This design was run with a modified .lib file in place of the original IHP SG13G2 PDK's. Gate delays, capacitances and power were changed (see the excerpt below), so these are not the results of the original IHP SG13G2. The PDK's .lef, .gds and wire RC files are unchanged.

**src/rtl/hbm_write_scheduler_pkg.sv**
```systemverilog
// Shared types for the HBM write scheduler: FSM states, latched job descriptor,
// AXI response encoding and the engine address width.
package hbm_sched_pkg;

    localparam int HBM_ADDR_W = 33;
    localparam logic [1:0] BRESP_OKAY = 2'b00;

    typedef enum logic [2:0] {
        IDLE,
        SETUP,
        START,
        RUN,
        DONE
    } state_t;

    typedef struct packed {
        logic [31:0]           ops;
        logic [31:0]           stride;
        logic [HBM_ADDR_W-1:0] addr;
        logic [15:0]           burst;
        logic                  is_auto;
    } desc_t;

endpackage

```
**src/rtl/hbm_write_scheduler_if.sv**
```systemverilog
// Requester, engine-config, B-snoop and completion signals of the write scheduler.
// slave = scheduler side, master = surrounding requesters/engine/consumer.
interface hbm_write_scheduler_if #(
    parameter int NUM_REQ    = 4,
    parameter int ADDR_WIDTH = 33
);
    localparam int IDX_W = $clog2(NUM_REQ);

    logic [NUM_REQ-1:0]            req_valid;
    logic [NUM_REQ-1:0]            req_ready;
    logic [NUM_REQ*32-1:0]         req_write_ops;
    logic [NUM_REQ*32-1:0]         req_stride;
    logic [NUM_REQ*ADDR_WIDTH-1:0] req_init_addr;
    logic [NUM_REQ*16-1:0]         req_burst_size;
    logic [NUM_REQ-1:0]            req_auto;

    logic                          start_write;
    logic [31:0]                   write_ops;
    logic [31:0]                   stride;
    logic [ADDR_WIDTH-1:0]         init_addr;
    logic [15:0]                   mem_burst_size;
    logic                          is_auto_write;

    logic                          bvalid;
    logic                          bready;
    logic [1:0]                    bresp;

    logic                          done_valid;
    logic [IDX_W-1:0]              done_id;
    logic                          done_err;
    logic                          done_ready;
    logic                          busy;

    modport slave (
        input  req_valid, req_write_ops, req_stride, req_init_addr, req_burst_size, req_auto,
        output req_ready,
        output start_write, write_ops, stride, init_addr, mem_burst_size, is_auto_write,
        input  bvalid, bready, bresp,
        output done_valid, done_id, done_err, busy,
        input  done_ready
    );

    modport master (
        output req_valid, req_write_ops, req_stride, req_init_addr, req_burst_size, req_auto,
        input  req_ready,
        input  start_write, write_ops, stride, init_addr, mem_burst_size, is_auto_write,
        output bvalid, bready, bresp,
        input  done_valid, done_id, done_err, busy,
        output done_ready
    );

endinterface

```
**src/rtl/hbm_rr_arbiter.sv**
```systemverilog
// Round-robin pick: first asserted request at or after ptr, wrapping at NUM_REQ.
module hbm_rr_arbiter #(
    parameter int NUM_REQ = 4,
    localparam int IDX_W  = $clog2(NUM_REQ)
) (
    input  logic [NUM_REQ-1:0] req,
    input  logic [IDX_W-1:0]   ptr,
    input  logic               en,
    output logic [NUM_REQ-1:0] gnt,
    output logic [IDX_W-1:0]   idx,
    output logic               any
);

    // Scan from ptr upward and take the first valid requester.
    always_comb begin
        int unsigned k;
        logic [IDX_W-1:0] k_idx;
        gnt   = '0;
        idx   = '0;
        any   = 1'b0;
        k     = 0;
        k_idx = '0;
        for (int unsigned i = 0; i < unsigned'(NUM_REQ); i++) begin
            k = 32'(ptr) + i;
            if (k >= unsigned'(NUM_REQ)) k = k - unsigned'(NUM_REQ);
            k_idx = k[IDX_W-1:0];
            if (en && !any && req[k_idx]) begin
                any        = 1'b1;
                gnt[k_idx] = 1'b1;
                idx        = k_idx;
            end
        end
    end

endmodule

```
**src/rtl/hbm_write_scheduler.sv**
```systemverilog
// Shares one HBM write engine between NUM_REQ requesters: round-robin grant,
// config hold + start pulse, B-response counting, per-job done/error report.
module hbm_write_scheduler
    import hbm_sched_pkg::*;
#(
    parameter int NUM_REQ      = 4,
    parameter int ADDR_WIDTH   = HBM_ADDR_W,
    parameter int ID_WIDTH     = 5,
    parameter int SETUP_CYCLES = 2
) (
    input logic              clk,
    input logic              rst_n,
    hbm_write_scheduler_if.slave bus
);

    localparam int IDX_W = $clog2(NUM_REQ);
    localparam int SC_W  = $clog2(SETUP_CYCLES + 1);

    if (NUM_REQ < 2 || SETUP_CYCLES < 1 || ID_WIDTH < 1 || ADDR_WIDTH != HBM_ADDR_W) begin : g_param_check
        $error("hbm_write_scheduler: unsupported parameter set");
    end

    state_t             state_q, state_d;
    desc_t              desc_q, grant_desc;
    logic [NUM_REQ-1:0] gnt;
    logic [IDX_W-1:0]   gnt_idx;
    logic               gnt_any;
    logic [IDX_W-1:0]   rr_ptr;
    logic [IDX_W-1:0]   done_id_q;
    logic               done_err_q;
    logic               err_acc;
    logic [SC_W-1:0]    setup_cnt;
    logic [31:0]        b_cnt;
    logic               b_hs, b_err, last_b;

    hbm_rr_arbiter #(.NUM_REQ(NUM_REQ)) u_arb (
        .req (bus.req_valid),
        .ptr (rr_ptr),
        .en  (state_q == IDLE),
        .gnt (gnt),
        .idx (gnt_idx),
        .any (gnt_any)
    );

    // Descriptor of the requester the arbiter is currently pointing at.
    always_comb begin
        int unsigned sel;
        sel                = 32'(gnt_idx);
        grant_desc.ops     = bus.req_write_ops[sel*32 +: 32];
        grant_desc.stride  = bus.req_stride[sel*32 +: 32];
        grant_desc.addr    = bus.req_init_addr[sel*ADDR_WIDTH +: ADDR_WIDTH];
        grant_desc.burst   = bus.req_burst_size[sel*16 +: 16];
        grant_desc.is_auto = bus.req_auto[sel];
    end

    assign b_hs   = bus.bvalid & bus.bready;
    assign b_err  = (bus.bresp != BRESP_OKAY);
    // Compare against ops-1 so the final handshake ends the job without a spare cycle
    // and ops=0xFFFFFFFF never needs b_cnt to wrap.
    assign last_b = b_hs && (b_cnt == desc_q.ops - 32'd1);

    // State register.
    always_ff @(posedge clk or negedge rst_n) begin
        if (!rst_n) state_q <= IDLE;
        else        state_q <= state_d;
    end

    // Next-state and control outputs.
    always_comb begin
        state_d         = state_q;
        bus.req_ready   = '0;
        bus.start_write = 1'b0;
        bus.done_valid  = 1'b0;
        bus.busy        = (state_q != IDLE);
        case (state_q)
            IDLE: begin
                bus.req_ready = gnt;
                if (gnt_any) state_d = (grant_desc.ops == 32'd0) ? DONE : SETUP;
            end
            SETUP: if (setup_cnt == '0) state_d = START;
            START: begin
                bus.start_write = 1'b1;
                state_d         = RUN;
            end
            RUN:  if (last_b) state_d = DONE;
            DONE: begin
                bus.done_valid = 1'b1;
                if (bus.done_ready) state_d = IDLE;
            end
            default: state_d = IDLE;
        endcase
    end

    // Job datapath: descriptor latch, rr pointer, setup/B counters, error accumulation.
    always_ff @(posedge clk or negedge rst_n) begin
        if (!rst_n) begin
            desc_q     <= '0;
            done_id_q  <= '0;
            done_err_q <= 1'b0;
            rr_ptr     <= '0;
            setup_cnt  <= '0;
            b_cnt      <= '0;
            err_acc    <= 1'b0;
        end else begin
            case (state_q)
                IDLE: if (gnt_any) begin
                    desc_q     <= grant_desc;
                    done_id_q  <= gnt_idx;
                    done_err_q <= (grant_desc.ops == 32'd0);
                    rr_ptr     <= (gnt_idx == IDX_W'(NUM_REQ - 1)) ? '0 : gnt_idx + 1'b1;
                    setup_cnt  <= SC_W'(SETUP_CYCLES - 1);
                end
                SETUP: if (setup_cnt != '0) setup_cnt <= setup_cnt - 1'b1;
                START: begin
                    b_cnt   <= '0;
                    err_acc <= 1'b0;
                end
                RUN: if (b_hs) begin
                    b_cnt   <= b_cnt + 32'd1;
                    err_acc <= err_acc | b_err;
                    if (last_b) done_err_q <= err_acc | b_err;
                end
                default: ;
            endcase
        end
    end

    assign bus.write_ops      = desc_q.ops;
    assign bus.stride         = desc_q.stride;
    assign bus.init_addr      = desc_q.addr;
    assign bus.mem_burst_size = desc_q.burst;
    assign bus.is_auto_write  = desc_q.is_auto;
    assign bus.done_id        = done_id_q;
    assign bus.done_err       = done_err_q;

endmodule
```
**src/flat_wrapper.sv**
```systemverilog
// flat-port wrapper written by rule: the top's interface ports become plain ports
module hbm_write_scheduler_flat import hbm_sched_pkg::*;
#(
    parameter int NUM_REQ      = 4,
    parameter int ADDR_WIDTH   = HBM_ADDR_W,
    parameter int ID_WIDTH     = 5,
    parameter int SETUP_CYCLES = 2
)
  (clk, rst_n, bus_req_valid, bus_req_write_ops, bus_req_stride, bus_req_init_addr, bus_req_burst_size, bus_req_auto, bus_req_ready, bus_start_write, bus_write_ops, bus_stride, bus_init_addr, bus_mem_burst_size, bus_is_auto_write, bus_bvalid, bus_bready, bus_bresp, bus_done_valid, bus_done_id, bus_done_err, bus_busy, bus_done_ready);
  hbm_write_scheduler_if #(.NUM_REQ(NUM_REQ), .ADDR_WIDTH(ADDR_WIDTH)) bus_i ();
  input logic clk;
  input logic rst_n;
  input wire logic [$bits(bus_i.req_valid)-1:0] bus_req_valid;
  input wire logic [$bits(bus_i.req_write_ops)-1:0] bus_req_write_ops;
  input wire logic [$bits(bus_i.req_stride)-1:0] bus_req_stride;
  input wire logic [$bits(bus_i.req_init_addr)-1:0] bus_req_init_addr;
  input wire logic [$bits(bus_i.req_burst_size)-1:0] bus_req_burst_size;
  input wire logic [$bits(bus_i.req_auto)-1:0] bus_req_auto;
  output wire logic [$bits(bus_i.req_ready)-1:0] bus_req_ready;
  output wire logic [$bits(bus_i.start_write)-1:0] bus_start_write;
  output wire logic [$bits(bus_i.write_ops)-1:0] bus_write_ops;
  output wire logic [$bits(bus_i.stride)-1:0] bus_stride;
  output wire logic [$bits(bus_i.init_addr)-1:0] bus_init_addr;
  output wire logic [$bits(bus_i.mem_burst_size)-1:0] bus_mem_burst_size;
  output wire logic [$bits(bus_i.is_auto_write)-1:0] bus_is_auto_write;
  input wire logic [$bits(bus_i.bvalid)-1:0] bus_bvalid;
  input wire logic [$bits(bus_i.bready)-1:0] bus_bready;
  input wire logic [$bits(bus_i.bresp)-1:0] bus_bresp;
  output wire logic [$bits(bus_i.done_valid)-1:0] bus_done_valid;
  output wire logic [$bits(bus_i.done_id)-1:0] bus_done_id;
  output wire logic [$bits(bus_i.done_err)-1:0] bus_done_err;
  output wire logic [$bits(bus_i.busy)-1:0] bus_busy;
  input wire logic [$bits(bus_i.done_ready)-1:0] bus_done_ready;
  assign bus_i.req_valid = bus_req_valid;
  assign bus_i.req_write_ops = bus_req_write_ops;
  assign bus_i.req_stride = bus_req_stride;
  assign bus_i.req_init_addr = bus_req_init_addr;
  assign bus_i.req_burst_size = bus_req_burst_size;
  assign bus_i.req_auto = bus_req_auto;
  assign bus_req_ready = bus_i.req_ready;
  assign bus_start_write = bus_i.start_write;
  assign bus_write_ops = bus_i.write_ops;
  assign bus_stride = bus_i.stride;
  assign bus_init_addr = bus_i.init_addr;
  assign bus_mem_burst_size = bus_i.mem_burst_size;
  assign bus_is_auto_write = bus_i.is_auto_write;
  assign bus_i.bvalid = bus_bvalid;
  assign bus_i.bready = bus_bready;
  assign bus_i.bresp = bus_bresp;
  assign bus_done_valid = bus_i.done_valid;
  assign bus_done_id = bus_i.done_id;
  assign bus_done_err = bus_i.done_err;
  assign bus_busy = bus_i.busy;
  assign bus_i.done_ready = bus_done_ready;
  hbm_write_scheduler #(.NUM_REQ(NUM_REQ), .ADDR_WIDTH(ADDR_WIDTH), .ID_WIDTH(ID_WIDTH), .SETUP_CYCLES(SETUP_CYCLES)) u_core (.clk(clk), .rst_n(rst_n), .bus(bus_i));
endmodule
```
**config.mk**
```make
export PLATFORM = ihp-sg13g2
export DESIGN_NAME = hbm_write_scheduler_flat
export DESIGN_NICKNAME = d
export VERILOG_FILES = /design/src/rtl/hbm_write_scheduler_pkg.sv /design/src/rtl/hbm_write_scheduler_if.sv /design/src/rtl/hbm_rr_arbiter.sv /design/src/rtl/hbm_write_scheduler.sv /design/src/flat_wrapper.sv
export SDC_FILE = /design/constraint.sdc
export NUM_CORES = 1
export LEC_CHECK = 0
export ABC_AREA = 1
export BUFFER_PORTS_ARGS = -buffer_cell sg13g2_buf_2
export CAP_MARGIN = 5
export CORE_UTILIZATION = 31
export DETAILED_ROUTE_END_ITERATION = 8
export GPL_TIMING_DRIVEN = 0
export LIB_FILES = /design/modified/sg13g2_stdcell_typ_1p20V_25C.lib
export MAX_ROUTING_LAYER = Metal4
export PLACE_DENSITY_LB_ADDON = 0.15
export SLEW_MARGIN = 20
export SYNTH_ARGS = -nofsm -noshare
export SYNTH_HDL_FRONTEND = slang
export SYNTH_SLANG_ARGS = --single-unit
```
**constraint.sdc**
```tcl
create_clock -name clk -period 2.8 [get_ports clk]
set_input_delay 0.14 -clock clk [delete_from_list [all_inputs] [get_ports clk]]
set_output_delay 0.14 -clock clk [all_outputs]
set_load 0.02 [all_outputs]
```
**ihp-sg13g2_excerpts/config.mk**
```make
# From ihp-sg13g2/config.mk (excerpt)
# The design's config.mk overrides what is set with ?=.
export DONT_USE_CELLS += \
sg13g2_lgcp_1 \
sg13g2_sighold \
sg13g2_slgcp_1 \
sg13g2_dfrbp_2
export CORE_MARGIN ?= 17.5
export PLACE_DENSITY ?= 0.65
export MIN_ROUTING_LAYER    ?= Metal2
export MAX_ROUTING_LAYER    ?= Metal5
```
**ihp-sg13g2_excerpts/tech.lef**
```lef
# From ihp-sg13g2/lef/sg13g2_tech.lef (excerpt)
LAYER Metal1
  TYPE ROUTING ;
  DIRECTION HORIZONTAL ;
  PITCH 0.42 ;
  WIDTH 0.16 ;
END Metal1
LAYER Metal2
  TYPE ROUTING ;
  DIRECTION VERTICAL ;
  PITCH 0.48 ;
  WIDTH 0.20 ;
END Metal2
LAYER Metal3
  TYPE ROUTING ;
  DIRECTION HORIZONTAL ;
  PITCH 0.42 ;
  WIDTH 0.20 ;
END Metal3
LAYER Metal4
  TYPE ROUTING ;
  DIRECTION VERTICAL ;
  PITCH 0.48 ;
  WIDTH 0.20 ;
END Metal4
LAYER Metal5
  TYPE ROUTING ;
  DIRECTION HORIZONTAL ;
  PITCH 0.42 ;
  WIDTH 0.20 ;
END Metal5
# From ihp-sg13g2/lef/sg13g2_stdcell.lef (excerpt)
SITE CoreSite
  CLASS CORE ;
  SIZE 0.48 BY 3.78 ;
END CoreSite
```
**ihp-sg13g2_excerpts/setRC.tcl**
```tcl
# From ihp-sg13g2/setRC.tcl (excerpt)
# kohm/um and pF/um, for estimates until the routed wires are extracted.
set_layer_rc -layer Metal2 -resistance 2.53519E-03 -capacitance 1.69121E-04
set_layer_rc -layer Metal3 -resistance 1.54329E-03 -capacitance 1.82832E-04
set_layer_rc -layer Metal4 -resistance 6.31424E-04 -capacitance 1.66454E-04
set_layer_rc -layer Metal5 -resistance 6.84051E-04 -capacitance 8.57431E-05
set_wire_rc -signal -resistance 2.07259E-03 -capacitance 1.73072E-04
set_wire_rc -clock -resistance 2.48603E-03 -capacitance 1.44812E-04
```
**ihp-sg13g2_excerpts/modified/cells.lib**
```liberty
/* Modified .lib (not the original IHP SG13G2 values) */
/* An excerpt, not the whole library; the values are the modified ones that the flow read. It holds,
   for a selection of cell families, the type with the most total area after synthesis of run 1.
   Some cells of the worst setup path after layout of run 1 are included. Delay tables are given for
   some arcs of that path, cut to the rows and columns near its slews and loads. Of an arc's
   conditions, only those that set its delay on the path are kept. Further tables are examples, with
   their first few index points only. Other cells, attributes and tables are omitted. */
/* /design/modified/sg13g2_stdcell_typ_1p20V_25C.lib (modified) */
library (sg13g2_stdcell_typ_1p20V_25C) {
  delay_model : table_lookup;
  capacitive_load_unit (1,pf);
  leakage_power_unit : "1pW";
  time_unit : "1ns";
  voltage_unit : "1V";
  input_threshold_pct_fall : 50;
  input_threshold_pct_rise : 50;
  nom_voltage : 1.2;
  output_threshold_pct_fall : 50;
  output_threshold_pct_rise : 50;
  slew_lower_threshold_pct_fall : 20;
  slew_lower_threshold_pct_rise : 20;
  slew_upper_threshold_pct_fall : 80;
  slew_upper_threshold_pct_rise : 80;
  power_lut_template (POWER_7x7ds1) {
    variable_1 : input_transition_time;
    variable_2 : total_output_net_capacitance;
  }
  lu_table_template (TIMING_DELAY_7x7ds1) {
    variable_1 : input_net_transition;
    variable_2 : total_output_net_capacitance;
  }
  power_lut_template (passive_POWER_7x1ds1) {
    variable_1 : input_transition_time;
  }
  cell (sg13g2_a21oi_1) {
    area : 9.072;
    cell_leakage_power : 123.635;
    pin (Y) {
      direction : "output";
      function : "!((A1*A2)+B1)";
      internal_power () {
        related_pin : "B1";
        rise_power (POWER_7x7ds1) {
          index_1 ("0.0186, 0.0966");
          index_2 ("0.001, 0.0234");
          values ( \
            "0.00244731, 0.00293559", \
            "0.00238244, 0.00266401" \
          );
        }
      }
    }
    pin (A1) {
      direction : "input";
      capacitance : 0.00322489;
    }
    pin (A2) {
      direction : "input";
      capacitance : 0.00326295;
    }
    pin (B1) {
      direction : "input";
      capacitance : 0.00307977;
    }
  }
  cell (sg13g2_a21oi_2) {
    area : 14.5152;
    pin (Y) {
      direction : "output";
      function : "!((A1*A2)+B1)";
      timing () {
        related_pin : "A1";
        timing_sense : negative_unate;
        timing_type : combinational;
        cell_fall (TIMING_DELAY_7x7ds1) {
          index_1 ("0.0186, 0.0966, 0.174");
          index_2 ("0.001, 0.0468");
          values ( \
            "0.0277928, 0.102894", \
            "0.0490674, 0.135258", \
            "0.0621123, 0.163617" \
          );
        }
      }
    }
    pin (A1) {
      direction : "input";
      capacitance : 0.00621995;
    }
    pin (A2) {
      direction : "input";
      capacitance : 0.0065059;
    }
    pin (B1) {
      direction : "input";
      capacitance : 0.00603492;
    }
  }
  cell (sg13g2_and3_1) {
    area : 12.7008;
    cell_leakage_power : 108.53;
    pin (X) {
      direction : "output";
      function : "(A*B*C)";
      timing () {
        related_pin : "A";
        timing_sense : positive_unate;
        timing_type : combinational;
        cell_rise (TIMING_DELAY_7x7ds1) {
          index_1 ("0.0186, 0.0966, 0.174");
          index_2 ("0.001, 0.0234, 0.039");
          values ( \
            "0.0701223, 0.129096, 0.163387", \
            "0.094926, 0.154298, 0.188814", \
            "0.112982, 0.173552, 0.208085" \
          );
        }
      }
    }
    pin (A) {
      direction : "input";
      capacitance : 0.00278929;
    }
    pin (B) {
      direction : "input";
      capacitance : 0.00276585;
    }
    pin (C) {
      direction : "input";
      capacitance : 0.00277473;
    }
  }
  cell (sg13g2_buf_1) {
    area : 7.2576;
    cell_leakage_power : 122.452;
    pin (X) {
      direction : "output";
      function : "A";
    }
    pin (A) {
      direction : "input";
      capacitance : 0.00233129;
    }
  }
  cell (sg13g2_buf_4) {
    area : 14.5152;
    pin (X) {
      direction : "output";
      function : "A";
      timing () {
        related_pin : "A";
        timing_sense : positive_unate;
        timing_type : combinational;
        cell_fall (TIMING_DELAY_7x7ds1) {
          index_1 ("0.0186, 0.0966");
          index_2 ("0.001, 0.0936, 0.156");
          values ( \
            "0.0705624, 0.14311, 0.183127", \
            "0.112825, 0.186512, 0.226706" \
          );
        }
      }
    }
    pin (A) {
      direction : "input";
      capacitance : 0.00381321;
    }
  }
  cell (sg13g2_dfrbpq_1) {
    area : 48.9888;
    cell_leakage_power : 592.199;
    pin (Q) {
      direction : "output";
      function : "IQ";
    }
    pin (CLK) {
      direction : "input";
      capacitance : 0.00274198;
      internal_power () {
        rise_power (passive_POWER_7x1ds1) {
          index_1 ("0.0186, 0.0966");
          values ( \
            "0.0121515, 0.0117266" \
          );
        }
      }
    }
    pin (D) {
      direction : "input";
      capacitance : 0.00140542;
    }
    pin (RESET_B) {
      direction : "input";
      capacitance : 0.00503579;
    }
    ff (IQ,IQN) {
      clear : "RESET_B'";
      clocked_on : "CLK";
      next_state : "D";
    }
  }
  cell (sg13g2_dfrbpq_2) {
    area : 50.8032;
    pin (Q) {
      direction : "output";
      function : "IQ";
      timing () {
        related_pin : "CLK";
        timing_sense : non_unate;
        timing_type : rising_edge;
        cell_fall (TIMING_DELAY_7x7ds1) {
          index_1 ("0.0186, 0.0966, 0.174");
          index_2 ("0.001, 0.0468");
          values ( \
            "0.126765, 0.174168", \
            "0.155323, 0.202672", \
            "0.174563, 0.221908" \
          );
        }
      }
    }
    pin (CLK) {
      direction : "input";
      capacitance : 0.00275127;
    }
    pin (D) {
      direction : "input";
      capacitance : 0.00140905;
    }
    pin (RESET_B) {
      direction : "input";
      capacitance : 0.00507941;
    }
    ff (IQ,IQN) {
      clear : "RESET_B'";
      clocked_on : "CLK";
      next_state : "D";
    }
  }
  cell (sg13g2_inv_1) {
    area : 5.4432;
    cell_leakage_power : 82.5342;
    pin (Y) {
      direction : "output";
      function : "!(A)";
      timing () {
        related_pin : "A";
        timing_sense : negative_unate;
        timing_type : combinational;
        cell_fall (TIMING_DELAY_7x7ds1) {
          index_1 ("0.0186, 0.0966");
          index_2 ("0.001, 0.0234, 0.039");
          values ( \
            "0.0165036, 0.059883, 0.0884846", \
            "0.0329379, 0.0978155, 0.12905" \
          );
        }
      }
      internal_power () {
        related_pin : "A";
        rise_power (POWER_7x7ds1) {
          index_1 ("0.0186, 0.0966, 0.174");
          index_2 ("0.001, 0.0234");
          values ( \
            "0.00156392, 0.00201111", \
            "0.00156346, 0.00176218", \
            "0.00175244, 0.0017048" \
          );
        }
      }
    }
    pin (A) {
      direction : "input";
      capacitance : 0.00266673;
    }
  }
  cell (sg13g2_mux2_1) {
    area : 18.144;
    cell_leakage_power : 165.047;
    pin (X) {
      direction : "output";
      function : "(!S*A0)+(S*A1)";
      timing () {
        related_pin : "A0";
        timing_sense : positive_unate;
        timing_type : combinational;
        cell_rise (TIMING_DELAY_7x7ds1) {
          index_1 ("0.0186, 0.0966, 0.174");
          index_2 ("0.001, 0.0234, 0.039");
          values ( \
            "0.0668757, 0.126655, 0.16423", \
            "0.0969375, 0.156998, 0.194655", \
            "0.117394, 0.178211, 0.215989" \
          );
        }
      }
    }
    pin (A0) {
      direction : "input";
      capacitance : 0.00233566;
    }
    pin (A1) {
      direction : "input";
      capacitance : 0.00242307;
    }
    pin (S) {
      direction : "input";
      capacitance : 0.00424226;
    }
  }
  cell (sg13g2_nand2_1) {
    area : 7.2576;
    cell_leakage_power : 87.7452;
    pin (Y) {
      direction : "output";
      function : "!(A*B)";
    }
    pin (A) {
      direction : "input";
      capacitance : 0.00346312;
    }
    pin (B) {
      direction : "input";
      capacitance : 0.00357374;
    }
  }
  cell (sg13g2_nand3_1) {
    area : 9.072;
    pin (Y) {
      direction : "output";
      function : "!(A*B*C)";
      timing () {
        related_pin : "C";
        timing_sense : negative_unate;
        timing_type : combinational;
        cell_fall (TIMING_DELAY_7x7ds1) {
          index_1 ("0.0186, 0.0966");
          index_2 ("0.001, 0.0234");
          values ( \
            "0.0651523, 0.219465", \
            "0.0944979, 0.25509" \
          );
        }
      }
    }
    pin (A) {
      direction : "input";
      capacitance : 0.00345572;
    }
    pin (B) {
      direction : "input";
      capacitance : 0.00361139;
    }
    pin (C) {
      direction : "input";
      capacitance : 0.003575;
    }
  }
  cell (sg13g2_nor2_1) {
    area : 7.2576;
    cell_leakage_power : 111.947;
    pin (Y) {
      direction : "output";
      function : "!(A+B)";
      timing () {
        related_pin : "A";
        timing_sense : negative_unate;
        timing_type : combinational;
        cell_fall (TIMING_DELAY_7x7ds1) {
          index_1 ("0.0966, 0.174");
          index_2 ("0.001, 0.0234, 0.039");
          values ( \
            "0.0524654, 0.125712, 0.163632", \
            "0.0678432, 0.161818, 0.206092" \
          );
        }
      }
    }
    pin (A) {
      direction : "input";
      capacitance : 0.00294946;
    }
    pin (B) {
      direction : "input";
      capacitance : 0.00283149;
    }
  }
  cell (sg13g2_o21ai_1) {
    area : 9.072;
    cell_leakage_power : 164.632;
    pin (Y) {
      direction : "output";
      function : "!((A1+A2)*B1)";
      timing () {
        related_pin : "A1";
        timing_sense : negative_unate;
        timing_type : combinational;
        cell_rise (TIMING_DELAY_7x7ds1) {
          index_1 ("0.0186, 0.0966, 0.174");
          index_2 ("0.001, 0.0234");
          values ( \
            "0.0608258, 0.203501", \
            "0.086767, 0.232989", \
            "0.103634, 0.258226" \
          );
        }
      }
    }
    pin (A1) {
      direction : "input";
      capacitance : 0.00384357;
    }
    pin (A2) {
      direction : "input";
      capacitance : 0.00380828;
    }
    pin (B1) {
      direction : "input";
      capacitance : 0.00365898;
    }
  }
  cell (sg13g2_xnor2_1) {
    area : 14.5152;
    cell_leakage_power : 190.872;
    pin (Y) {
      direction : "output";
      function : "!(A^B)";
      timing () {
        related_pin : "A";
        timing_sense : positive_unate;
        timing_type : combinational;
        when : "B";
        cell_rise (TIMING_DELAY_7x7ds1) {
          index_1 ("0.0966, 0.174, 0.3294");
          index_2 ("0.001, 0.0234, 0.039");
          values ( \
            "0.112223, 0.186703, 0.233653", \
            "0.135113, 0.210793, 0.257925", \
            "0.168198, 0.246269, 0.293424" \
          );
        }
      }
    }
    pin (A) {
      direction : "input";
      capacitance : 0.00539692;
    }
    pin (B) {
      direction : "input";
      capacitance : 0.00488478;
    }
  }
}
```
(results with the modified .lib)
Yosys cells after proc, flatten, opt, wreduce, memory -nomap -nowiden. Index checks and enable logic that the tools add are counted.

Add/sub/neg operators: 11. Multipliers: 1. Magnitude comparators: 13. Equality and inequality tests: 12. Shift-type cells: 4. Muxes and demuxes: 55. Bitwise gates (word level): 5. Reductions and logical operators: 29.

Operator list (count): $shiftx 128x8->32 (2); $shiftx 132x9->33 (1); $pmux 32 s2 (1); $shiftx 64x7->16 (1); $add 32x1->32 const B (1); $eq 32x32->1 (1); $logic_not 32->1 (1); $mux 32 (1); $sub 32x1->32 const B (1); $mux 2 (11); $mux 4 (5); $mux 1 (19); $lt 2x3->1 const B (5); $mux 3 (5); $pmux 3 s5 (1); $logic_and 1x1->1 (12); $or 4x4->4 (3); $bmux 1 s2 (5); $ne 2x1->1 const B (5); $reduce_bool 2->1 (5); $sub 2x1->2 const B (5); $ge 3x3->1 const B (3); $demux 1 s2 (4); $ge 2x1->1 const B (4); other kinds (21) (28).

Register bits after elaboration: 157. Input bits: 467. Output and inout port bits: 124. Logic and storage cells: 142.

Longest topological paths before layout. Gate-level depths: netlist of run 1.

Depth in word-level cells: 23. Depth in mapped cells: 30. Depth with buffers taken out: 29.

Hierarchy. From an unflattened synthesis of run 1, not the netlist that was laid out.

Cell total of the unflattened synthesis: 1633. Area total of the unflattened synthesis: 20757.1 um^2.

By module, submodules not included: hbm_write_scheduler (times used 1, cells an instance 1542, area each 19895.3 um^2, sequential area each 7691.2 um^2); hbm_rr_arbiter (times used 1, cells an instance 91, area each 861.8 um^2, sequential area each 0.0 um^2).

Worst setup path after synthesis of run 1. Ideal clock, no wire load.

Kind: reg-to-reg. From: reg u_core.desc_q, in the netlist u_core.bus.write_ops[1]. To: reg u_core.state_q[2]. Library setup time: 0.091 ns. Arrival: 2.925 ns. Data required time: 2.709 ns. Path slack: -0.216 ns. Stages on the path, launching flop included: 25. Buffers on the path: 1. Clock period less this slack: 3.016 ns. Path through: dfrbpq_1 > buf_16 > nor2_2 > nand3_1 > nor3_2 > nand3_1 > nor3_2 > nand3_1 > nor3_2 > nand3_1 > nor3_2 > nand3_1 > nor3_2 > nand3_1 > nor3_2 > nand3_1 > nor3_2 > a21oi_1 > nor2_1 > nand2_1 > nor3_2 > a21oi_2 > nor2_2 > inv_1 > a21oi_2.

Cells in the longest elaborated chain, start to end: 5.

Ends and longest elaborated chain: start: declaration (RTL line hbm_write_scheduler.sv:24) `desc_t desc_q, grant_desc;`; start signal: assignment (RTL line hbm_write_scheduler.sv:107) `desc_q <= grant_desc;`; $sub 32x1->32 (RTL line hbm_write_scheduler.sv:60) `assign last_b = b_hs && (b_cnt == desc_q.ops - 32'd1);`; $eq 32x32->1 (RTL line hbm_write_scheduler.sv:60); $logic_and 1x1->1 (RTL line hbm_write_scheduler.sv:60); $ne 2x1->1 (no source line); $reduce_and 4->1 (no source line); end signal: assignment (RTL line hbm_write_scheduler.sv:65) `else state_q <= state_d;`; end: declaration (RTL line hbm_write_scheduler.sv:23) `state_t state_q, state_d;`.

Every way passes these cells. A chain may end at the register's enable or synchronous reset.

Worst setup path in the final report of run 1.
From: reg u_core.desc_q, in the netlist u_core.bus.write_ops[3]. To: reg u_core.state_q[1].

Same word-level chain as after synthesis.

Use of the excerpt's cells after synthesis of run 1.
Instances and area: dfrbpq_1 (count 157, area of all instances 7691.2 um^2); a21oi_1 (count 253, area of all instances 2295.2 um^2); inv_1 (count 323, area of all instances 1758.2 um^2); o21ai_1 (count 184, area of all instances 1669.2 um^2); nor2_1 (count 139, area of all instances 1008.8 um^2); buf_1 (count 104, area of all instances 754.8 um^2); xnor2_1 (count 24, area of all instances 348.4 um^2); nand2_1 (count 36, area of all instances 261.3 um^2); mux2_1 (count 13, area of all instances 235.9 um^2); nand3_1 (count 23, area of all instances 208.7 um^2); and3_1 (count 4, area of all instances 50.8 um^2); a21oi_2 (count 2, area of all instances 29.0 um^2); types not in the excerpt (14) (count 334, area of all instances 3571.4 um^2); all cells (count 1596, area of all instances 19882.8 um^2).

Worst setup path after layout of run 1, arc by arc. With extracted wires. A load is pins plus wire; the timer also models wire resistance, so a delay can differ from the table's value at that load.

Kind: reg-to-reg. Launch clock arrival: 0.4348 ns.

Arcs: dfrbpq_2 (arc CLK->Q, edge in and out rise->fall, wire delay to the input 0.0000 ns, slew at the input 0.0337 ns, load capacitance 0.0344 pF, cell delay 0.1665 ns, arrival at the output 0.6013 ns); inv_1 (arc A->Y, edge in and out fall->rise, wire delay to the input 0.0007 ns, slew at the input 0.0497 ns, load capacitance 0.0135 pF, cell delay 0.0576 ns, arrival at the output 0.6595 ns); nand3_1 (arc C->Y, edge in and out rise->fall, wire delay to the input 0.0001 ns, slew at the input 0.0549 ns, load capacitance 0.0048 pF, cell delay 0.1058 ns, arrival at the output 0.7654 ns); buf_4 (arc A->X, edge in and out fall->fall, wire delay to the input 0.0000 ns, slew at the input 0.0785 ns, load capacitance 0.0231 pF, cell delay 0.1204 ns, arrival at the output 0.8858 ns); nor3_2 (arc C->Y, edge in and out fall->rise, wire delay to the input 0.0006 ns, slew at the input 0.0374 ns, load capacitance 0.0114 pF, cell delay 0.1014 ns, arrival at the output 0.9878 ns); nand3_1 (arc A->Y, edge in and out rise->fall, wire delay to the input 0.0001 ns, slew at the input 0.1102 ns, load capacitance 0.0105 pF, cell delay 0.1555 ns, arrival at the output 1.1434 ns); nor3_2 (arc C->Y, edge in and out fall->rise, wire delay to the input 0.0002 ns, slew at the input 0.1338 ns, load capacitance 0.0092 pF, cell delay 0.1184 ns, arrival at the output 1.2620 ns); nand3_1 (arc A->Y, edge in and out rise->fall, wire delay to the input 0.0001 ns, slew at the input 0.1086 ns, load capacitance 0.0101 pF, cell delay 0.1515 ns, arrival at the output 1.4135 ns); nor3_2 (arc C->Y, edge in and out fall->rise, wire delay to the input 0.0000 ns, slew at the input 0.1336 ns, load capacitance 0.0136 pF, cell delay 0.1397 ns, arrival at the output 1.5532 ns); nand3_1 (arc A->Y, edge in and out rise->fall, wire delay to the input 0.0002 ns, slew at the input 0.1322 ns, load capacitance 0.0108 pF, cell delay 0.1654 ns, arrival at the output 1.7189 ns); nor3_2 (arc C->Y, edge in and out fall->rise, wire delay to the input 0.0001 ns, slew at the input 0.1400 ns, load capacitance 0.0095 pF, cell delay 0.1211 ns, arrival at the output 1.8401 ns); nand3_1 (arc A->Y, edge in and out rise->fall, wire delay to the input 0.0001 ns, slew at the input 0.1110 ns, load capacitance 0.0096 pF, cell delay 0.1487 ns, arrival at the output 1.9889 ns); nor3_2 (arc C->Y, edge in and out fall->rise, wire delay to the input 0.0001 ns, slew at the input 0.1260 ns, load capacitance 0.0134 pF, cell delay 0.1369 ns, arrival at the output 2.1259 ns); nand3_1 (arc A->Y, edge in and out rise->fall, wire delay to the input 0.0002 ns, slew at the input 0.1302 ns, load capacitance 0.0122 pF, cell delay 0.1763 ns, arrival at the output 2.3024 ns); nor3_2 (arc C->Y, edge in and out fall->rise, wire delay to the input 0.0002 ns, slew at the input 0.1525 ns, load capacitance 0.0128 pF, cell delay 0.1402 ns, arrival at the output 2.4428 ns); nand3_1 (arc A->Y, edge in and out rise->fall, wire delay to the input 0.0002 ns, slew at the input 0.1302 ns, load capacitance 0.0053 pF, cell delay 0.1216 ns, arrival at the output 2.5646 ns); buf_4 (arc A->X, edge in and out fall->fall, wire delay to the input 0.0001 ns, slew at the input 0.0951 ns, load capacitance 0.0189 pF, cell delay 0.1261 ns, arrival at the output 2.6907 ns); nor3_2 (arc C->Y, edge in and out fall->rise, wire delay to the input 0.0004 ns, slew at the input 0.0349 ns, load capacitance 0.0148 pF, cell delay 0.1160 ns, arrival at the output 2.8071 ns); xnor2_1 (arc A->Y, edge in and out rise->rise, wire delay to the input 0.0002 ns, slew at the input 0.1285 ns, load capacitance 0.0083 pF, cell delay 0.1461 ns, arrival at the output 2.9534 ns); nor2_1 (arc A->Y, edge in and out rise->fall, wire delay to the input 0.0001 ns, slew at the input 0.1111 ns, load capacitance 0.0065 pF, cell delay 0.0744 ns, arrival at the output 3.0279 ns); nor3_2 (arc A->Y, edge in and out fall->rise, wire delay to the input 0.0001 ns, slew at the input 0.0476 ns, load capacitance 0.0120 pF, cell delay 0.1310 ns, arrival at the output 3.1589 ns); a21oi_2 (arc A1->Y, edge in and out rise->fall, wire delay to the input 0.0002 ns, slew at the input 0.1129 ns, load capacitance 0.0260 pF, cell delay 0.1002 ns, arrival at the output 3.2593 ns); buf_1 (arc A->X, edge in and out fall->fall, wire delay to the input 0.0006 ns, slew at the input 0.0790 ns, load capacitance 0.0071 pF, cell delay 0.1056 ns, arrival at the output 3.3656 ns); a21oi_2 (arc B1->Y, edge in and out fall->rise, wire delay to the input 0.0001 ns, slew at the input 0.0370 ns, load capacitance 0.0055 pF, cell delay 0.0462 ns, arrival at the output 3.4119 ns); inv_1 (arc A->Y, edge in and out rise->fall, wire delay to the input 0.0001 ns, slew at the input 0.0400 ns, load capacitance 0.0016 pF, cell delay 0.0224 ns, arrival at the output 3.4343 ns).

Arrival: 3.4343 ns. Data required time: 3.1455 ns. Path slack: -0.2888 ns.

(results with the modified .lib)
==> metrics.cfg, run 1 <==
[critical_path]
path_class=register to register
cp_data_required_time_ns=3.15
end_kind=register
crit_slowest_cell=nand3_1
crit_buf_inv=5
worst_setup_path_start_kind=register
worstPathCellList=inv_1, nand3_1, buf_4, nor3_2, nand3_1, nor3_2, nand3_1, nor3_2, nand3_1, nor3_2, nand3_1, nor3_2, nand3_1, nor3_2, nand3_1, buf_4, nor3_2, xnor2_1, nor2_1, nor3_2, a21oi_2, buf_1, a21oi_2, inv_1
cpPeakStageDelay_ns=0.18
path_max_fanout=4
critical_path.top_delay_family=simple AND/OR/NAND/NOR gates
cpMostUsedCell=nor3_2
cp.arrival_ns=3.43

[status]
violations=max-fanout violations, negative setup slack
status=complete, but fails checks

[sta]
final_max_slew_viol_count=0
tightest_slew_ns=0.365
fin_crit_sh_pct=110
worst_slack_ns=-0.289
max_freq_ghz=0.324
drv_fanout=1
clock-skew-final_ns=0.0107
slew_headroom_pct=85.4
rsz0062_at_grt=yes
finalHoldViolations=0
fin_crit_ns=3.09
setup_viol=8

[route]
vias=17300
drt-initial-drc-count=1577
ant_nets=0
wl_metal3_um=43800
viasPerCell=6.09
top_layer_used=Metal4
wl_per_cell_um=34.6
wl_metal2_um=44200
drc=0
firstDrtPassIters=5
routed_wl_um=98100
route.metal4.wl_um=10200

[floorplan]
die_w_um=288
dieArea_um2=83100
start_util_pct=31.5
row_count=66
taps=0
die_y_um=288
ios=591
core_um2=63100

[global_routing]
grt_antenna_before_repair=0
grt.overflow.total=0
grt.total_usage_pct=20.6
grt_pass1_wl_um=139000
grt_max_degree=17
grt_pass1_vias=17200

[clock_network]
cts.path.max_buffers=3
cts.sinks=157
cts_htree_levels=5
cts_buffers=49
cts-root-buf=buf_8
clkSlewWorstSetupHoldPaths_ns=0.03
cts_tree=built
clock_latency_ns=0.44

[power_and_ir_drop]
cellLeakagePower_nw=2090
vdd_drop_max_mv=4.40
power.density_nw_per_um2=210

[layout]
nNetsFinal=3304
nFillCells=3440
final_util_pct=56.0
antenna_cells=0
drive_gt1_share_pct=29.3
instances_no_fill=2839
layout.area.seq_um2=7710
syn2layout_area_growth_pct=77.6
multi_input_area_um2=9950

[placed_design]
port_buffers=590
dp_hpwl_um=71300
dp.cells=2310
gp_congestion=0.831

[run]
drv_cap=0

[logic_synthesis]
syn_nets=2063
synth-main-ff-cell=dfrbpq_1
synth.distinct_cells=26
yosys_warnings=1
ys_seq_elements=157
ys_seq_area_share_pct=38.7
syn_area_per_cell_um2=12.5
synth_area_um2=19900
postSynthCellCount=1596

[hold_path]
hold_class=primary input to register

-- kinds of logic after synthesis --
kind of cell | after synthesis | synth area share [%]
AO/OA/AOI/OAI | 601 | 29.3
XOR/XNOR | 24 | 1.75
buffers and inverters | 429 | 12.9
flip-flops | 157 | 38.7
multiplexers | 13 | 1.19
AND/OR/NAND/NOR | 372 | 16.2
-- cells in the mapped netlist (2+ instances only) --
cell	number	area, um^2
a21o_1	33	419
a21oi_1	253	2300
a21oi_2	2	29.0
a221oi_1	2	29.0
a22oi_1	127	1380
and3_1	4	50.8
buf_1	104	755
dfrbpq_1	157	7690
inv_1	323	1760
mux2_1	13	236
nand2_1	36	261
nand3_1	23	209
nand4_1	13	142
nor2_1	139	1010
nor2_2	2	21.8
nor2b_1	47	426
nor3_1	86	780
nor3_2	13	212
nor4_1	6	65.3
o21ai_1	184	1670
xnor2_1	24	348
-- worst paths after layout --
kind | to | cells after the start | startpoint | slack (ns)
hold / removal | u_core.err_acc | 4 | bus_bresp[0] | 0.03
hold reg to reg | u_core.setup_cnt[1] | 2 | u_core.setup_cnt[1] | 0.22
setup / recovery | u_core.state_q[1] | 24 | u_core.bus.write_ops[3] | -0.29
min in group asynchronous | u_core.bus.stride[10] | 3 | rst_n | 0.43
max in group asynchronous | u_core.bus.stride[18] | 6 | rst_n | 1.50
setup reg to reg | u_core.state_q[1] | 24 | u_core.bus.write_ops[3] | -0.29
-- placed cells by master (no fill, tap or decap), types with 16 or more instances in the layout --
master,count
buf_2,632
dlygate4sd3_1,353
inv_1,313
buf_1,269
a21oi_1,245
o21ai_1,184
dfrbpq_1,147
a22oi_1,127
nor2_1,110
nor3_1,74
buf_8,49
nor2b_1,46
a21o_1,33
nor2_2,31
buf_4,26
nor3_2,25
xnor2_1,24
nand3_1,23
nand2_1,20
buf_16,20
nand2_2,16
-- sequential cells by signal (all words and copies together) (netlist names) --
name and flops:
u_core.setup_cnt 2, u_core.b_cnt 32, u_core.bus.stride 32, u_core.bus.done_id 2, u_core.bus.mem_burst_size 16, u_core.bus.write_ops 32
u_core.err_acc 1, u_core.state_q 3, u_core.bus.done_err 1, u_core.bus.is_auto_write 1, u_core.bus.init_addr 33, u_core.rr_ptr 2
-- final cells by class --
class	instances	area share (%)
Timing Repair Buffer	1195	38.0
Multi-Input combinational cell	1010	28.2
Sequential cell	157	21.8
Inverter	323	5.04
Clock buffer	53	4.36
Buffer	101	2.63
-- where the power goes --
part	switching (mW)	internal [mW]
combinational	0.947	0.749
clock	0.843	1.31
sequential	0.108	3.48
total	1.90	5.53
-- repair_timing --
action                                  in CTS  in global routing
hold buffers                               353                  0
gates resized for setup                    111                120
pin swaps                                   45                 73
endpoints found under the hold margin      100                  0
endpoints found under the setup margin      99                110
setup buffers                              136                 38
-- worst register-to-register path, stage by stage (launching register included) --
cell and delay (ns):
dfrbpq_2 0.17, inv_1 0.06, nand3_1 0.11, buf_4 0.12, nor3_2 0.10, nand3_1 0.16, nor3_2 0.12, nand3_1 0.15
nor3_2 0.14, nand3_1 0.17, nor3_2 0.12, nand3_1 0.15, nor3_2 0.14, nand3_1 0.18, nor3_2 0.14, nand3_1 0.12
buf_4 0.13, nor3_2 0.12, xnor2_1 0.15, nor2_1 0.07, nor3_2 0.13, a21oi_2 0.10, buf_1 0.11, a21oi_2 0.05
inv_1 0.02
-- stage by stage --
stage	TNS [ns]	setup slack [ns]	power [mW]	instance area [um^2]	hold slack, ns
after floorplan	-0.603	-0.177	4.19	19900	0.200
after global placement	-25.57	-0.851	4.76	25200	0.209
after detailed placement	-67.82	-1.04	4.80	26100	0.212
after CTS	-3.11	-0.414	7.30	34700	0.00111
after global routing	-3.92	-0.552	7.71	35300	0.00822
final	-1.60	-0.289	7.44	35300	0.0280
-- per-layer routing --
layer	vias up	GRT usage [%]
Metal5	-	-
Metal4	0	2.57
Metal3	1181	23.6
Metal2	8143	34.8
Metal1	7960	-
(Power assumes the default switching activity.)
==> run 2, diff against run 1 <==
--- a/config.mk
+++ b/config.mk
@@ -6,14 +6,17 @@
 export NUM_CORES = 1
 export LEC_CHECK = 0
 export ABC_AREA = 1
+export ABC_CLOCK_PERIOD_IN_PS = 2800
 export BUFFER_PORTS_ARGS = -buffer_cell sg13g2_buf_2
 export CAP_MARGIN = 5
 export CORE_UTILIZATION = 31
+export CTS_BUF_LIST = sg13g2_buf_8
 export DETAILED_ROUTE_END_ITERATION = 8
 export GPL_TIMING_DRIVEN = 0
 export LIB_FILES = /design/modified/sg13g2_stdcell_typ_1p20V_25C.lib
 export MAX_ROUTING_LAYER = Metal4
 export PLACE_DENSITY_LB_ADDON = 0.15
+export RECOVER_POWER = 25
 export SLEW_MARGIN = 20
 export SYNTH_ARGS = -nofsm -noshare
 export SYNTH_HDL_FRONTEND = slang
(results with the modified .lib)
==> run 2 against run 1 <==
Compared with the run above:
- the run still ends with max-fanout violations, negative setup slack unresolved
- power down 8.5%
- count of clock-buffer cells in the layout is 4 lower
- setup slack better by 0.019 ns
- utilization down 6.0 points
- combinational power fell by 13%
- wire length down 7.7%
- via count decreased by 8.4%
- critical path depth is 7 higher
- global-route usage shrank 1.5 points
- cell count decreased by 6.9%
- maximum frequency grew 0.61%
- critical endpoint is now u_core.b_cnt[31]
- largest power group unchanged
==> metrics.cfg, run 2 (synthesis gave the netlist of run 1 again) <==
[status]
status=complete, but fails checks
violations=max-fanout violations, negative setup slack

[layout]
drive_gt1_share_pct=27.9  ; -1.4 points
syn2layout_area_growth_pct=58.7
final_util_pct=50.0  ; -6.0 points
antenna_cells=0  ; unchanged
multi_input_area_um2=9890  ; -0.55%
layout.area.seq_um2=7710  ; unchanged
nNetsFinal=3109  ; -5.9%
nFillCells=3838  ; +12%
largest_reg_flops=33  ; unchanged
final_common_cell=buf_2
final_cell_mix=551 x buf_2, 342 x buf_1, 318 x inv_1

[global_routing]
grt_max_degree=17  ; unchanged
grt_pass1_wl_um=128000  ; -8.0%
grt.total_usage_pct=19.1  ; -1.5 points
grt_pass1_vias=15900  ; -7.8%
grt.overflow.total=0  ; unchanged
grt_antenna_before_repair=0  ; unchanged

[clock_network]
cts.sinks=157  ; unchanged
clkSlewWorstSetupHoldPaths_ns=0.03  ; about the same
cts_htree_levels=5  ; unchanged
cts_buffers=49  ; unchanged
clock_latency_ns=0.36  ; -0.08 ns
cts.path.max_buffers=3  ; unchanged
cts_tree=built
cts-root-buf=buf_8

[critical_path]
rr_startpoint=u_core.b_cnt[1]
critical_path.top_delay_family=simple AND/OR/NAND/NOR gates
crit_slowest_cell=nand4_1
worstReg2RegEnd=u_core.b_cnt[31]
cp.depth=31  ; +29%
path_max_fanout=4  ; unchanged
crit_start=u_core.b_cnt[1]
cpMostUsedCell=nor2_2
rrSetupSlack_ns=-0.27  ; +0.02 ns
cp_data_required_time_ns=3.06  ; -0.09 ns
rr_worst_depth=31  ; +29%
crit_buf_inv=7  ; +2
cp.arrival_ns=3.33  ; -0.10 ns
path_class=register to register
cpPeakStageDelay_ns=0.20  ; +0.02 ns
cp-endpoint=u_core.b_cnt[31]
worst_setup_path_start_kind=register
end_kind=register

[power_and_ir_drop]
power.density_nw_per_um2=216  ; +2.5%
total_power_mw=6.80  ; -8.5%
cellLeakagePower_nw=2180  ; +4.7%
vdd_drop_max_mv=3.33  ; -24%

[sta]
final_max_slew_viol_count=0  ; unchanged
slew_headroom_pct=85.3  ; -0.19 points
rsz0062_at_grt=yes
hold_slack_ns=0.0360  ; +0.00803 ns
worst_slack_ns=-0.270  ; +0.0186 ns
fin_crit_sh_pct=110  ; -0.66 points
finalHoldViolations=0  ; unchanged
setup_viol=9  ; +1
tightest_slew_ns=0.370  ; +0.00472 ns
drv_fanout=1  ; unchanged
finalSetupTns_ns=-1.84  ; -0.244 ns
fin_crit_ns=3.07  ; -0.0186 ns
max_freq_ghz=0.326  ; +0.61%
clock-skew-final_ns=0.00992  ; -0.000734 ns

[route]
route.metal4.wl_um=7160  ; -30%
wl_metal2_um=41500  ; -6.0%
wl_per_cell_um=34.3  ; -0.87%
firstDrtPassIters=5  ; unchanged
drc=0  ; unchanged
top_layer_used=Metal4
ant_nets=0  ; unchanged
vias=15800  ; -8.4%
routed_wl_um=90600  ; -7.7%
wl_metal3_um=41900  ; -4.3%
drt-initial-drc-count=1194  ; -24%
viasPerCell=5.99  ; -1.7%

[floorplan]
die_y_um=288  ; unchanged
dieArea_um2=83100  ; unchanged
die_w_um=288  ; unchanged
core_um2=63100  ; unchanged
start_util_pct=31.5  ; unchanged
taps=0  ; unchanged
ios=591  ; unchanged
row_count=66  ; unchanged

[run]
drv_cap=0  ; unchanged

[placed_design]
port_buffers=590  ; unchanged
gp_congestion=0.831  ; unchanged
dpl_worst_slack_ns=-1.04  ; unchanged
dp_hpwl_um=71300  ; unchanged

[hold_path]
hold_class=primary input to register

[run 2: cell count changes in the layout (fill, tap and decap cells not counted), sizes merged]
cell	before	now
buf	996	988
dlygate4sd3	353	162
inv	323	327
[run 2: worst min path at each step]
| stage | end | slack, ns | depth (start not counted) | start |
|---|---|---|---|---|
| after floorplan | u_core.setup_cnt[1] | 0.20 | 2 | u_core.setup_cnt[1] |
| after global placement | u_core.bus.stride[17] | 0.21 | 2 | u_core.bus.stride[17] |
| after detailed placement | u_core.bus.stride[17] | 0.21 | 2 | u_core.bus.stride[17] |
| after CTS | u_core.bus.init_addr[29] | 0.00005 | 5 | bus_req_init_addr[128] |
| after global routing | u_core.bus.init_addr[29] | 0.0007 | 5 | bus_req_init_addr[128] |
| final | u_core.bus.mem_burst_size[2] | 0.04 | 5 | bus_req_burst_size[18] |
[run 2: area by class of cell]
type	instances	share of cell area, %
buffer	101	2.86
clock buffer	49	3.66
clock inverter	4	0.0690
inverter	323	5.64
multi-input combinational	1010	31.4
sequential	157	24.4
timing repair buffer	1000	32.0
[run 2: worst reg2reg max path: cells and delay by family (launching register included)]
family | cells | stage delay (ns)
AND/OR/NAND/NOR | 24 | 2.26
flip-flops | 1 | 0.15
buffers and inverters | 7 | 0.54
[run 2: layer usage]
| metal | up-vias | track usage [%] |
|---|---|---|
| Metal3 | 824 | 22.6 |
| Metal1 | 7586 | - |
| Metal2 | 7420 | 32.2 |
| Metal5 | - | - |
| Metal4 | 0 | 1.50 |
[run 2: stage by stage]
stage	instance area (um^2)	instances
floorplan	19900	1596
global placement	25200	2186
detailed placement	26100	2310
CTS	31200	2643
global route	31600	2644
finish	31600	2644
[run 2: power by group]
group          total [mW]  internal, mW  switching, mW
Combinational        1.48         0.610          0.869
Sequential           3.59          3.48          0.110
Clock                1.74         0.977          0.760
[run 2: what timing repair did]
action / CTS / global route
pin swaps: 36 / 69
setup buffers: 123 / 45
resized for setup: 125 / 88
hold endpoints to repair: 65 / 1
setup endpoints to repair: 100 / 99
hold buffers: 161 / 1
==> run 3, diff against run 2 <==
--- a/config.mk
+++ b/config.mk
@@ -5,7 +5,6 @@
 export SDC_FILE = /design/constraint.sdc
 export NUM_CORES = 1
 export LEC_CHECK = 0
-export ABC_AREA = 1
 export ABC_CLOCK_PERIOD_IN_PS = 2800
 export BUFFER_PORTS_ARGS = -buffer_cell sg13g2_buf_2
 export CAP_MARGIN = 5
(results with the modified .lib)
==> run 3 against run 2 <==
Compared with the run above:
- the flow finishes with violations (max-fanout violations)
- cell count fell by 32%
- hold slack worse by 0.0064 ns
- non-clock buffer count fell by 307
- setup slack improved by 0.57 ns
- utilization decreased by 6.6 points
- sequential power rose by 1%
- global-route usage shrank 2.5 points
- wire length fell by 13%
- via count shrank 26%
- register-to-register slack better by 0.57 ns
==> metrics.cfg, run 3 <==
[logic_synthesis]
ys_top_cells_by_count=157 x dfrbpq_1, 102 x mux4_1, 101 x and2_1
ys_seq_area_share_pct=38.5  ; -0.15 points
synth_top_area_share_pct=38.5  ; -0.15 points
postSynthCellCount=1042  ; -35%
synth_area_um2=20000  ; +0.37%
synth.most_common_cell=dfrbpq_1
ys_seq_elements=157  ; unchanged
yosys-top-cells-area=dfrbpq_1 39%, mux4_1 19%, mux2_1 7.7%, and2_1 4.6%, a21o_1 2.9%
syn_nets=1509  ; -27%
synth.distinct_cells=33  ; +27%
syn_area_per_cell_um2=19.2  ; +54%
yosys.area.top_type=dfrbpq_1
synth-main-ff-cell=dfrbpq_1
yosys_warnings=1  ; unchanged

[floorplan]
ios=591  ; unchanged
start_util_pct=31.6  ; +0.058 points
die_w_um=289  ; +0.16%
taps=0  ; unchanged
dieArea_um2=83400  ; +0.33%
row_count=66  ; unchanged
core_um2=63200  ; +0.19%
die_y_um=289  ; +0.16%

[power_and_ir_drop]
vdd_drop_max_mv=3.81  ; +15%
cellLeakagePower_nw=2340  ; +7.1%
total_power_mw=6.21  ; -8.7%
power.density_nw_per_um2=226  ; +5.0%

[sta]
max_freq_ghz=0.400  ; +23%
worst_slack_ns=0.298  ; +0.568 ns
finalHoldViolations=0  ; unchanged
finalSetupTns_ns=0  ; +1.84 ns
drv_fanout=1  ; unchanged
clock-skew-final_ns=0.00791  ; -0.00200 ns
fin_crit_sh_pct=89.4  ; -20 points
fin_crit_ns=2.50  ; -0.568 ns
slew_headroom_pct=76.3  ; -8.9 points
hold_slack_ns=0.0296  ; -0.00644 ns
tightest_slew_ns=0.593  ; +0.224 ns
setup_viol=0  ; -9
rsz0062_at_grt=no
final_max_slew_viol_count=0  ; unchanged

[critical_path]
worst_setup_path_start_kind=register
end_kind=register
cp_data_required_time_ns=3.06  ; about the same
path_max_fanout=8  ; +4
path_class=register to register
cp.arrival_ns=2.76  ; -0.57 ns

[layout]
final_area_um2=27400  ; -13%
largest_reg_flops=33  ; unchanged
layout.area.seq_um2=7690  ; -0.24%
final_common_cell=buf_2
antenna_cells=0  ; unchanged
nNetsFinal=2261  ; -27%
instances_no_fill=1795  ; -32%
final_cell_mix=553 x buf_2, 211 x buf_1, 157 x dfrbpq_1
drive_gt1_share_pct=34.3  ; +6.3 points
nFillCells=3883  ; +1.2%
multi_input_area_um2=11400  ; +15%
syn2layout_area_growth_pct=37.4
final_util_pct=43.4  ; -6.6 points

[placed_design]
dpl_cell_area_um2=25900  ; -0.85%
dpl_worst_slack_ns=-0.0625  ; +0.982 ns
gp_congestion=0.898  ; +8.1%
dp_hpwl_um=67700  ; -5.1%
port_buffers=587  ; -0.51%
dp.cells=1716  ; -26%

[clock_network]
cts-root-buf=buf_8
cts_htree_levels=5  ; unchanged
cts_tree=built
cts.path.max_buffers=3  ; unchanged
clkSlewWorstSetupHoldPaths_ns=0.03  ; about the same
cts.sinks=157  ; unchanged
clock_latency_ns=0.36  ; about the same
cts_buffers=49  ; unchanged

[global_routing]
grt_max_degree=17  ; unchanged
grt.overflow.total=0  ; unchanged
grt_pass1_vias=12700  ; -20%
grt_pass1_wl_um=109000  ; -15%
grt.total_usage_pct=16.6  ; -2.5 points
grt_antenna_before_repair=0  ; unchanged

[route]
routed_wl_um=78800  ; -13%
vias=11700  ; -26%
firstDrtPassIters=5  ; unchanged
viasPerCell=6.52  ; +8.9%
ant_nets=0  ; unchanged
drc=0  ; unchanged
drt-initial-drc-count=781  ; -35%
wl_per_cell_um=43.9  ; +28%

[status]
violations=max-fanout violations
status=complete, but fails checks

[run]
drv_cap=0  ; unchanged

[hold_path]
hold_class=primary input to register

==> run 3: kinds of logic after synthesis <==
kind of cell,share of synthesized area [%]
compound gates,8.86
xor+xnor,3.49
buf+inv,4.43
flops,38.5
mux,27.2
simple gates,17.5
==> run 3: routing by layer <==
layer / track usage [%] / up-vias / share of wire (%) / wire (um)
Metal5: - / - / 0 / 0
Metal4: 0.291 / 0 / 2.4 / 1920
Metal3: 21.0 / 296 / 49 / 38400
Metal2: 27.3 / 5765 / 49 / 38500
Metal1: - / 5639 / - / -
==> run 3: worst max-delay path: stages, from the launching register on <==
cell and delay (ns):
dfrbpq_1 0.15, buf_8 0.10, nor4_2 0.31, nand3_1 0.24
buf_4 0.16, buf_1 0.19, nor4_1 0.38, mux2_1 0.21
a21oi_1 0.18, nand4_1 0.25, o21ai_1 0.13, nand3_1 0.10
==> run 3: worst paths after layout <==
check,slack [ns],endpoint,startpoint,cells after the start
min in group asynchronous,0.41,u_core.state_q[2],rst_n,3
max in group asynchronous,1.46,u_core.bus.write_ops[13],rst_n,6
setup reg to reg,0.30,u_core.bus.done_err,u_core.bus.write_ops[0],11
hold / removal,0.03,u_core.state_q[2],bus_done_ready,4
setup / recovery,0.30,u_core.bus.done_err,u_core.bus.write_ops[0],11
hold reg to reg,0.22,u_core.err_acc,u_core.err_acc,2
==> run 3: power by group <==
group	internal [mW]	total, mW	switching (mW)
clock	0.976	1.72	0.739
combinational	0.419	0.868	0.448
sequential	3.52	3.63	0.104
total	4.92	6.21	1.29
==> run 3: layout make-up <==
type | instances | share of cell area (%)
buffer | 93 | 2.76
clock buffer | 49 | 4.21
clock inverter | 3 | 0.0595
inverter | 23 | 0.456
multi-input combinational | 769 | 41.5
sequential | 157 | 28.0
timing repair buffer | 701 | 22.9
==> run 3: repair_timing <==
item	4_1_cts	5_1_grt
setup buffers	0	1
endpoints found under the setup margin	13	11
endpoints found under the hold margin	13	0
pin swaps	0	1
hold buffers	26	0
resized for setup	3	3
